$ cat src/rtl/aud_sample_fifo.sv
// ============================================================================
// Module   : aud_sample_fifo
// Purpose  : Stereo sample FIFO between the mixer and the I2S transmitter.
//            A PRIME/RUN state machine hides start-up fill and recovers
//            from underrun.
// Options  : AUD_FIFO_UNDERRUN_CNT_EN adds a saturating 16-bit underrun
//            counter with a synchronous clear.
// Revision : 1.0 - initial release
// ============================================================================
`default_nettype none

module aud_sample_fifo #(
  parameter int DEPTH     = 8,
  parameter int PRIME_LVL = 4
) (
  input  logic                     i_clk,
  input  logic                     i_rst_n,
  input  logic [15:0]              i_left,
  input  logic [15:0]              i_right,
  input  logic                     i_valid,
  output logic                     o_ready,
  input  logic                     i_req,
  output logic [31:0]              o_sample,
  output logic [$clog2(DEPTH):0]   o_level,
  output logic                     o_full,
  output logic                     o_empty,
  output logic                     o_running,
  output logic                     o_underrun
`ifdef AUD_FIFO_UNDERRUN_CNT_EN
  ,
  input  logic                     i_cnt_clr,
  output logic [15:0]              o_underrun_cnt
`endif
);

  localparam int AW = $clog2(DEPTH);
  localparam int LW = AW + 1;

  typedef enum logic [0:0] {
    PRIME = 1'b0,
    RUN   = 1'b1
  } state_t;

  state_t          state;
  state_t          state_next;
  logic [31:0]     mem [DEPTH];
  logic [AW-1:0]   wr_ptr;
  logic [AW-1:0]   rd_ptr;
  logic [LW-1:0]   level;
  logic [31:0]     sample;
  logic            underrun;
  logic            full;
  logic            empty;
  logic            push;
  logic            pop;
  logic            underrun_evt;

  // Flags come straight from the registered level so o_ready never depends
  // on a same-cycle pop.
  assign full         = (level == LW'(DEPTH));
  assign empty        = (level == '0);
  assign push         = i_valid & ~full;
  assign pop          = i_req & (state == RUN) & ~empty;
  assign underrun_evt = i_req & (state == RUN) & empty;

  // Next-state logic: fill to the prime threshold, drop back on underrun.
  always_comb begin
    state_next = state;
    case (state)
      PRIME:   if (level >= LW'(PRIME_LVL)) state_next = RUN;
      RUN:     if (underrun_evt)            state_next = PRIME;
      default: state_next = PRIME;
    endcase
  end

  // State register.
  always_ff @(posedge i_clk) begin
    if (!i_rst_n) state <= PRIME;
    else          state <= state_next;
  end

  // Sample storage; contents need no reset because level gates every read.
  always_ff @(posedge i_clk) begin
    if (push) mem[wr_ptr] <= {i_left, i_right};
  end

  // Pointers wrap naturally at DEPTH; level tracks occupancy on its own.
  always_ff @(posedge i_clk) begin
    if (!i_rst_n) begin
      wr_ptr <= '0;
      rd_ptr <= '0;
      level  <= '0;
    end else begin
      if (push) wr_ptr <= wr_ptr + 1'b1;
      if (pop)  rd_ptr <= rd_ptr + 1'b1;
      case ({push, pop})
        2'b10:   level <= level + 1'b1;
        2'b01:   level <= level - 1'b1;
        default: level <= level;
      endcase
    end
  end

  // Output word is updated only on a request and held between requests.
  always_ff @(posedge i_clk) begin
    if (!i_rst_n) begin
      sample   <= '0;
      underrun <= 1'b0;
    end else begin
      underrun <= underrun_evt;
      if (i_req) sample <= pop ? mem[rd_ptr] : 32'h0;
    end
  end

`ifdef AUD_FIFO_UNDERRUN_CNT_EN
  logic [15:0] underrun_cnt;

  // Saturating underrun counter; clear wins over increment.
  always_ff @(posedge i_clk) begin
    if (!i_rst_n)                                 underrun_cnt <= '0;
    else if (i_cnt_clr)                           underrun_cnt <= '0;
    else if (underrun_evt && underrun_cnt != 16'hFFFF) underrun_cnt <= underrun_cnt + 1'b1;
  end

  assign o_underrun_cnt = underrun_cnt;
`endif

  assign o_ready    = ~full;
  assign o_full     = full;
  assign o_empty    = empty;
  assign o_level    = level;
  assign o_sample   = sample;
  assign o_running  = (state == RUN);
  assign o_underrun = underrun;

endmodule

`default_nettype wire

$ cat config.mk
export PLATFORM = asap7
export DESIGN_NAME = aud_sample_fifo
export DESIGN_NICKNAME = d
export VERILOG_FILES = /design/src/rtl/aud_sample_fifo.sv
export SDC_FILE = /design/constraint.sdc
export NUM_CORES = 1
export LEC_CHECK = 0
export BUFFER_PORTS_ARGS = -buffer_cell BUFx4_ASAP7_75t_R
export CAP_MARGIN = 20
export CORE_UTILIZATION = 55
export CORNER = TC
export DETAILED_ROUTE_END_ITERATION = 7
export GPL_TIMING_DRIVEN = 0
export HOLD_SLACK_MARGIN = 10.0
export PLACE_DENSITY = 0.8
export SKIP_LAST_GASP = 1
export SYNTH_ARGS = -nofsm -noshare
export SYNTH_HDL_FRONTEND = slang
export SYNTH_SLANG_ARGS = --single-unit
$ cat constraint.sdc
# times in ps, capacitances in fF
create_clock -name i_clk -period 320 [get_ports i_clk]
set_input_delay 48 -clock i_clk [delete_from_list [all_inputs] [get_ports i_clk]]
set_output_delay 48 -clock i_clk [all_outputs]
set_load 5 [all_outputs]
==> results.toml, run 1 <==
[critical_path]
cp_common_cell = "BUFx6f"
crit_family = "buffers and inverters"
crit_path_start_kind = "register"
crit_path_max_fanout = 10
crit_buf_inv = 5
max_stage_delay_ps = 74
worst_setup_path_end_kind = "register"
path_cells = "AND4x1 > BUFx6f > OR3x2 > BUFx6f > BUFx6f > BUFx12f > AO221x1 > INVx1 > OA211x2"
slowest_stage = "DFFHQNx2"
worstPathRequired_ps = 401
path_class = "reg2reg"
cp.arrival_ps = 394

[timing]
finalSetupViolCount = 0
rsz0062_at_grt = "false"
maxSlewHeadroom = 0.733
fin_hold_ws_ps = 13.6
max_clock_freq_ghz = 3.20
finalCritPeriodShare = 0.977
tightest_slew_ps = 85.3
hold_viol_final = 0
finalSetupTns_ps = 0
clock_skew_ps = 7.63
layout_min_cycle_time_ps = 313
fin_ws_ps = 7.39
slew_violations = 0

[clock_network]
insertion_delay_ps = 95
h-tree-depth = 2
cts_sinks = 303
root_buffer = "BUFx4"
cts_tree = "built"
clkSlewWorstSetupHoldPaths_ps = 15
cts_buffer_depth = 3
cts_made_buffers = 36

[cells_and_area]
final-seq-area_um2 = 88.4
drive_gt1_frac = 0.303
nNetsFinal = 1757
fillers = 1799
multiInputGateArea_um2 = 89.4
num_antenna_cells = 0
final_cells = 1876
areaGrowthSynthToFinish_pct = 13.5

[synthesis]
yosysMostFrequentCell = "AO21x1"
ys_top_cells_by_area = "DFFHQNx1 (45%), AO21x1 (14%), NOR2x1 (12%), OA211x2 (5.8%), AND2x2 (3.3%)"
ys_seq_elements = 303
ys.flop_type = "DFFHQNx1"
synth_commonest_cells = "AO21x1 (320), DFFHQNx1 (303), NOR2x1 (259)"
ys_seq_area_frac = 0.449
synth_cells = 1514
synth.distinct_cells = 28
avgSynthCellArea_um2 = 0.130
yosys.area.top_type = "DFFHQNx1"
synth_area_um2 = 197
yosys_warnings = 1
syn_nets = 1551
ys_async_sr_fraction = 0
yosysTopAreaCellShare = 0.449

[die]
rows = 69
initial_core_util = 0.561
die_w_um = 20.9
dieArea_um2 = 438
num_io_pins = 77
die_y_um = 20.9
core_area_um2 = 351

[drt]
drt-initial-drc-count = 400
drt-total-wl_um = 4580
vias = 14300
m3_length_um = 2240
via_per_inst = 7.64
routedWlPerCell_um = 2.44
drtPass1Iterations = 4
drc = 0
wirelength_m2_um = 1660
ant_nets = 0
m4_length_um = 550

[placed_design]
portBuffers = 75
gp_congestion = 0.597
dp_slack_ps = -12.3
placedCellCount = 1727
dp_hpwl_um = 2990

[global_routing]
grt_pass1_vias = 13100
grt_pass1_wl_um = 6910
grtUsageTotal = 0.124
grt_max_degree = 12
grt_remaining_overflow = 0

[min_path]
min-delay-path-class = "in2reg"

[flow_run]
maxCapViolCount = 0

[pwr]
p_leak_nw = 214
p_total_w = 0.00345
peakVddDrop_mv = 4.35
power_density_mw_per_mm2 = 15500

[outcome]
status = "finished, final reports clean"
[power breakdown]
group          total (W)  internal (W)  switching [W]
Sequential       0.00179       0.00160       0.000189
Combinational   0.000839      0.000541       0.000298
Clock           0.000818      0.000435       0.000384
[per-layer routing]
| layer | vias to the layer above | track usage |
|---|---|---|
| M1 | 5444 | - |
| M6 | 2 | 0 |
| M7 | - | 0 |
| M5 | 2 | 0.0264 |
| M4 | 141 | 0.0298 |
| M2 | 7698 | 0.285 |
| M3 | 1054 | 0.262 |
[through the flow]
stage               area (µm²)  utilization
floorplan                  197            -
global placement           209        0.594
detailed placement         209        0.594
CTS                        222        0.632
global route               223        0.636
finish                     223        0.636
[logic make-up after synthesis]
kind of cell / share of synthesized area
flip-flops: 0.449
AND/OR/NAND/NOR: 0.219
buffers and inverters: 0.0974
adder cells (fa/ha/maj): 0.00104
XOR/XNOR: 0.00585
AO/OA/AOI/OAI: 0.228
[worst min-delay path, cell delays in order]
cell,delay [ps]
BUFx2,15
BUFx4,25
AND3x1,15
AO21x1,17
[path summary, 6_finish.rpt]
kind         slack [ps]            to  startpoint  cells after the start
max                   7  o_sample[25]  o_level[2]                      9
min                  14     mem[7][1]  i_right[1]                      4
max reg2reg           7  o_sample[25]  o_level[2]                      9
min reg2reg          66    mem[7][17]  mem[7][17]                      2
[placed cells by master (no fill, tap or decap)]
| cell type | n |
|---|---|
| BUFx3 | 27 |
| FAx1 | 1 |
| NAND3x2 | 1 |
| BUFx2 | 162 |
| DFFHQNx2 | 2 |
| NOR2x2 | 1 |
| DFFHQNx1 | 301 |
| BUFx4 | 80 |
| BUFx12f | 16 |
| AND4x1 | 4 |
| NAND3x1 | 1 |
| OR4x1 | 34 |
| AND2x2 | 74 |
| NOR2x1 | 258 |
| INVx3 | 2 |
| AOI21x1 | 1 |
| XNOR2x2 | 3 |
| AND3x1 | 40 |
| AO221x1 | 32 |
| OR3x1 | 2 |
| XOR2x2 | 2 |
| AO21x1 | 320 |
| AO32x1 | 1 |
| BUFx8 | 32 |
| OAI21x1 | 1 |
| NAND2x1 | 67 |
| XOR2x1 | 1 |
| OR3x2 | 1 |
| OA21x2 | 4 |
| OA211x2 | 98 |
| BUFx4f | 6 |
| XNOR2x1 | 1 |
| INVx1 | 147 |
| BUFx6f | 15 |
[what timing repair did]
item | 4_1_cts | 5_1_grt
setup endpoints to repair | 1 | 2
resized for setup | 1 | 1
pin swaps | 1 | 3
hold buffers | 73 | 16
endpoints found under the hold margin | 261 | 16
setup buffers | 3 | 1
[registers in the layout (all words and copies together) (netlist names), named ones only]
signal and cells:
rd_ptr 3, mem 256, o_level 4, o_sample 32, o_running 1, wr_ptr 3
o_underrun 1
[layout make-up]
cell class,instances,share of cell area
Clock inverter,2,0.000653
Clock buffer,54,0.0341
Inverter,147,0.0288
Multi-Input combinational cell,948,0.400
Buffer,116,0.0573
Sequential cell,303,0.396
Tap cell,138,0.0180
Timing Repair Buffer,168,0.0654
No activity file was read; power rests on OpenSTA's default activity.
==> inputs of run 2 (changes only) <==
--- a/config.mk
+++ b/config.mk
@@ -7,6 +7,7 @@
 export LEC_CHECK = 0
 export BUFFER_PORTS_ARGS = -buffer_cell BUFx4_ASAP7_75t_R
 export CAP_MARGIN = 20
+export CORE_ASPECT_RATIO = 1.2
 export CORE_UTILIZATION = 55
 export CORNER = TC
 export DETAILED_ROUTE_END_ITERATION = 7
==> run 2 against run 1 <==
- count of clock-buffer cells in the layout increased by 2
- critical path depth up 1
- core utilization barely moved
- wire length shrank 3.3%
- design area rose by 0.75%
- largest cell class unchanged
==> results.toml, run 2 (same netlist as run 1, synthesis figures left out) <==
[global_routing]
grt_pass1_wl_um = 6740
grt_pass1_vias = 12900
grt_max_degree = 12
grt_remaining_overflow = 0
grtUsageTotal = 0.122

[drt]
vias = 14000
drt-total-wl_um = 4430
drt-initial-drc-count = 287
drc = 0
ant_nets = 0
m3_length_um = 2300
routedWlPerCell_um = 2.33
wirelength_m2_um = 1570
via_per_inst = 7.36
drtPass1Iterations = 4
m4_length_um = 449
top_layer_used = "M5"

[placed_design]
gp_congestion = 0.591
portBuffers = 75
dp_hpwl_um = 3000

[timing]
rsz0062_at_grt = "true"
clock_skew_ps = 5.81
maxSlewHeadroom = 0.769
max_clock_freq_ghz = 3.23
finalCritPeriodShare = 0.968
fin_hold_ws_ps = 23.9
slew_violations = 0
tightest_slew_ps = 73.9
hold_viol_final = 0
finalSetupViolCount = 0
layout_min_cycle_time_ps = 310
finalSetupTns_ps = 0

[die]
die_w_um = 19.3
die_y_um = 22.7
num_io_pins = 77
core_area_um2 = 353
dieArea_um2 = 438
rows = 76
initial_core_util = 0.557

[clock_network]
cts_buffer_depth = 3
clkSlewWorstSetupHoldPaths_ps = 16
cts_made_buffers = 36
insertion_delay_ps = 94
h-tree-depth = 2
cts_sinks = 303
cts_tree = "built"
root_buffer = "BUFx4"

[cells_and_area]
fin_util = 0.637
most-common-layout-cells = "AO21x1 (320), DFFHQNx1 (300), NOR2x1 (258), BUFx2 (168), INVx1 (147)"
top_register = "mem"
largest_register_ffs = 256
nNetsFinal = 1769
drive_gt1_frac = 0.308
final_common_cell = "AO21x1"
areaGrowthSynthToFinish_pct = 14.3
num_antenna_cells = 0

[critical_path]
path_class = "reg2reg"
r2r-end = "o_level[2]"
reg2reg_from = "o_level[2]"
worstRegToRegCells = 10
crit_path_max_fanout = 4
worst_setup_path_end_kind = "register"
cp-startpoint = "o_level[2]"
rrSetupSlack_ps = 10
worstPathRequired_ps = 404
cp.arrival_ps = 393
crit_path_start_kind = "register"

[outcome]
status = "finished, final reports clean"

[pwr]
power_density_mw_per_mm2 = 15400
peakVddDrop_mv = 5.28
p_total_w = 0.00347
p_leak_nw = 216

[min_path]
whs_path_depth = 3
hp-start = "i_rst_n"
min_to = "o_sample[13]"
min-delay-path-class = "in2reg"

[flow_run]
maxCapViolCount = 0
-- run 2: cell type report --
| cell class | count | area [µm²] |
|---|---|---|
| inverter | 147 | 6.43 |
| buffer | 116 | 12.8 |
| tap | 152 | 4.43 |
| sequential | 303 | 88.4 |
| clock buffer | 56 | 8.06 |
| timing repair buffer | 180 | 15.5 |
| multi-input combinational | 948 | 89.4 |
| fill | 1780 | 128 |
-- run 2: worst max-delay path: stages (launching register included) --
cell	delay, ps
DFFHQNx1	69
AND4x1	30
BUFx6f	18
OR3x2	40
BUFx6f	24
NOR2x2	11
FAx1	17
INVx1	20
OR3x1	23
AND3x1	26
OA21x2	21
-- run 2: timing repair --
item / 4_1_cts / 5_1_grt
endpoints found under the setup margin: 1 / 15
gates cloned: 0 / 0
pin swaps: 0 / 2
endpoints found under the hold margin: 262 / 12
hold buffers: 86 / 12
setup buffers: 2 / 5
resized for setup: 1 / 4
-- run 2: how the worst max path moves through the flow --
stage,depth (start not counted),slack [ps],to
after floorplan,10,0.5,o_level[2]
after global placement,10,-8,o_level[2]
after detailed placement,10,-9,o_level[2]
after CTS,10,0.5,o_level[2]
after global routing,5,-1,o_ready
final,10,10,o_level[2]
-- run 2: metrics by stage --
| step | worst slack, ps | area (µm²) | instances |
|---|---|---|---|
| after global placement | -7.90 | 209 | 1741 |
| after floorplan | 0.489 | 197 | 1514 |
| after CTS | 0.490 | 224 | 1885 |
| final | 10.3 | 225 | 1902 |
| after detailed placement | -9.47 | 209 | 1741 |
| after global routing | -1.24 | 225 | 1902 |
-- run 2: per-layer routing --
| metal | track usage | vias to the layer above |
|---|---|---|
| M1 | - | 5467 |
| M2 | 0.269 | 7491 |
| M3 | 0.273 | 937 |
| M4 | 0.0230 | 111 |
| M5 | 0.0238 | 0 |
| M6 | 0 | 0 |
| M7 | 0 | - |
-- run 2: where the power goes --
group / switching [W] / internal [W]
registers: 0.000190 / 0.00160
clock network: 0.000379 / 0.000461
logic: 0.000297 / 0.000543
total: 0.000866 / 0.00261
==> inputs of run 3 (changes only) <==
==> constraint.sdc (replaced) <==
# times in ps, capacitances in fF
create_clock -name i_clk -period 320 [get_ports i_clk]
set_input_delay 48 -clock i_clk [delete_from_list [all_inputs] [get_ports i_clk]]
set_output_delay 48 -clock i_clk [all_outputs]
set_load 10 [all_outputs]
==> run 3 against run 2 <==
- global-route usage about the same
- critical endpoint is now o_sample[5]
- design area shrank 0.18%
- combinational power is essentially flat
- largest cell class unchanged
- critical path type unchanged
- maximum frequency decreased by 0.62%
- wire length down 0.25%
- largest power group unchanged
==> results.toml, run 3 (same netlist as run 1, synthesis figures left out) <==
[outcome]
status = "finished, final reports clean"

[drt]
ant_nets = 0
drc = 0
routedWlPerCell_um = 2.32
vias = 14000
drtPass1Iterations = 4
drt-initial-drc-count = 280
wirelength_m2_um = 1550
m3_length_um = 2310
drt-total-wl_um = 4420
m4_length_um = 447
via_per_inst = 7.36

[pwr]
power_density_mw_per_mm2 = 15500
p_leak_nw = 214
peakVddDrop_mv = 4.87
p_total_w = 0.00349

[critical_path]
worstRegToRegCells = 7
worstPathRequired_ps = 407
cp.arrival_ps = 399
crit_path_max_fanout = 10
crit_path_start_kind = "register"
rrSetupSlack_ps = 8
path_class = "reg2reg"
worst_setup_path_end_kind = "register"
r2r-end = "o_sample[5]"

[clock_network]
root_buffer = "BUFx4"
cts_sinks = 303
insertion_delay_ps = 96
clkSlewWorstSetupHoldPaths_ps = 15
cts_tree = "built"
h-tree-depth = 2
cts_buffer_depth = 3
cts_made_buffers = 36

[min_path]
min-delay-path-class = "in2reg"
hp-start = "i_right[0]"
whs_path_depth = 4
min_to = "mem[7][0]"

[cells_and_area]
largest_register_ffs = 256
areaGrowthSynthToFinish_pct = 14.1
most-common-layout-cells = "AO21x1 (320), DFFHQNx1 (299), NOR2x1 (258), BUFx2 (176), INVx1 (147)"
fin_util = 0.635
nNetsFinal = 1763
final_common_cell = "AO21x1"
num_antenna_cells = 0
top_register = "mem"
drive_gt1_frac = 0.309

[placed_design]
dp_slack_ps = -11.0
dp_hpwl_um = 3000
portBuffers = 75
gp_congestion = 0.585

[die]
rows = 76
die_y_um = 22.7
die_w_um = 19.3
core_area_um2 = 353
dieArea_um2 = 438
num_io_pins = 77
initial_core_util = 0.557

[global_routing]
grt_max_degree = 12
grt_pass1_wl_um = 6750
grt_pass1_vias = 13000
grtUsageTotal = 0.122
grt_remaining_overflow = 0

[timing]
clock_skew_ps = 6.24
slew_violations = 0
finalSetupViolCount = 0
fin_ws_ps = 8.34
rsz0062_at_grt = "true"
finalCritPeriodShare = 0.974
tightest_slew_ps = 78.2
layout_min_cycle_time_ps = 312
hold_viol_final = 0
max_clock_freq_ghz = 3.21
fin_hold_ws_ps = 14.4
maxSlewHeadroom = 0.755

[flow_run]
maxCapViolCount = 0
run 3: repair_timing:
action                                  in CTS  in global routing
setup buffers                                2                  1
endpoints found under the hold margin      262                  6
endpoints found under the setup margin       1                 11
hold buffers                                92                  5
gates cloned                                 0                  0
gates resized for setup                      1                  3
pin swaps                                    1                  4
run 3: cell type report:
type | instances | area (µm²)
inverters | 147 | 6.43
plain buffers | 115 | 12.7
fillers | 1792 | 129
clock inverters | 1 | 0.102
repair buffers | 175 | 15.0
multi-input cells | 948 | 89.4
well taps | 152 | 4.43
flip-flops and latches | 303 | 88.4
clock buffers | 61 | 8.25
run 3: worst max-delay path by stage:
stage / start / to / slack [ps] / cells after the start
floorplan: o_level[1] / o_level[2] / -6 / 10
global route: o_level[2] / o_ready / -2 / 4
global placement: o_level[1] / o_level[2] / -8 / 10
finish: register / o_sample[5] / 8 / 7
CTS: o_level[3] / o_empty / 3 / 3
detailed placement: o_level[1] / o_level[2] / -11 / 10
run 3: critical path, cell delays in order (launching register included):
cell and delay (ps):
DFFHQNx2 77, INVx1 36, BUFx2 41, BUFx2 43
AO21x1 25, AO221x1 33, INVx1 11, OA211x2 31
run 3: metrics by stage:
step	cells	TNS (ps)	instance area, µm²
2_1_floorplan	1514	-6.21	197
3_3_place_gp	1741	-7.59	209
3_5_place_dp	1741	-11.0	209
4_1_cts	1897	0	224
5_1_grt	1902	-2.10	225
6_report	1902	0	225
run 3: metal layers:
| metal | global-route usage | up-vias | part of all wire |
|---|---|---|---|
| M4 | 0.0253 | 98 | 0.10 |
| M2 | 0.267 | 7568 | 0.35 |
| M3 | 0.274 | 881 | 0.52 |
| M7 | 0 | - | 0 |
| M6 | 0 | 0 | 0 |
| M1 | - | 5461 | - |
| M5 | 0.0248 | 0 | 0.024 |
run 3: power breakdown:
| group | total [W] | internal, W | switching [W] |
|---|---|---|---|
| combinational | 0.000841 | 0.000540 | 0.000301 |
| sequential | 0.00179 | 0.00160 | 0.000190 |
| clock | 0.000854 | 0.000465 | 0.000389 |
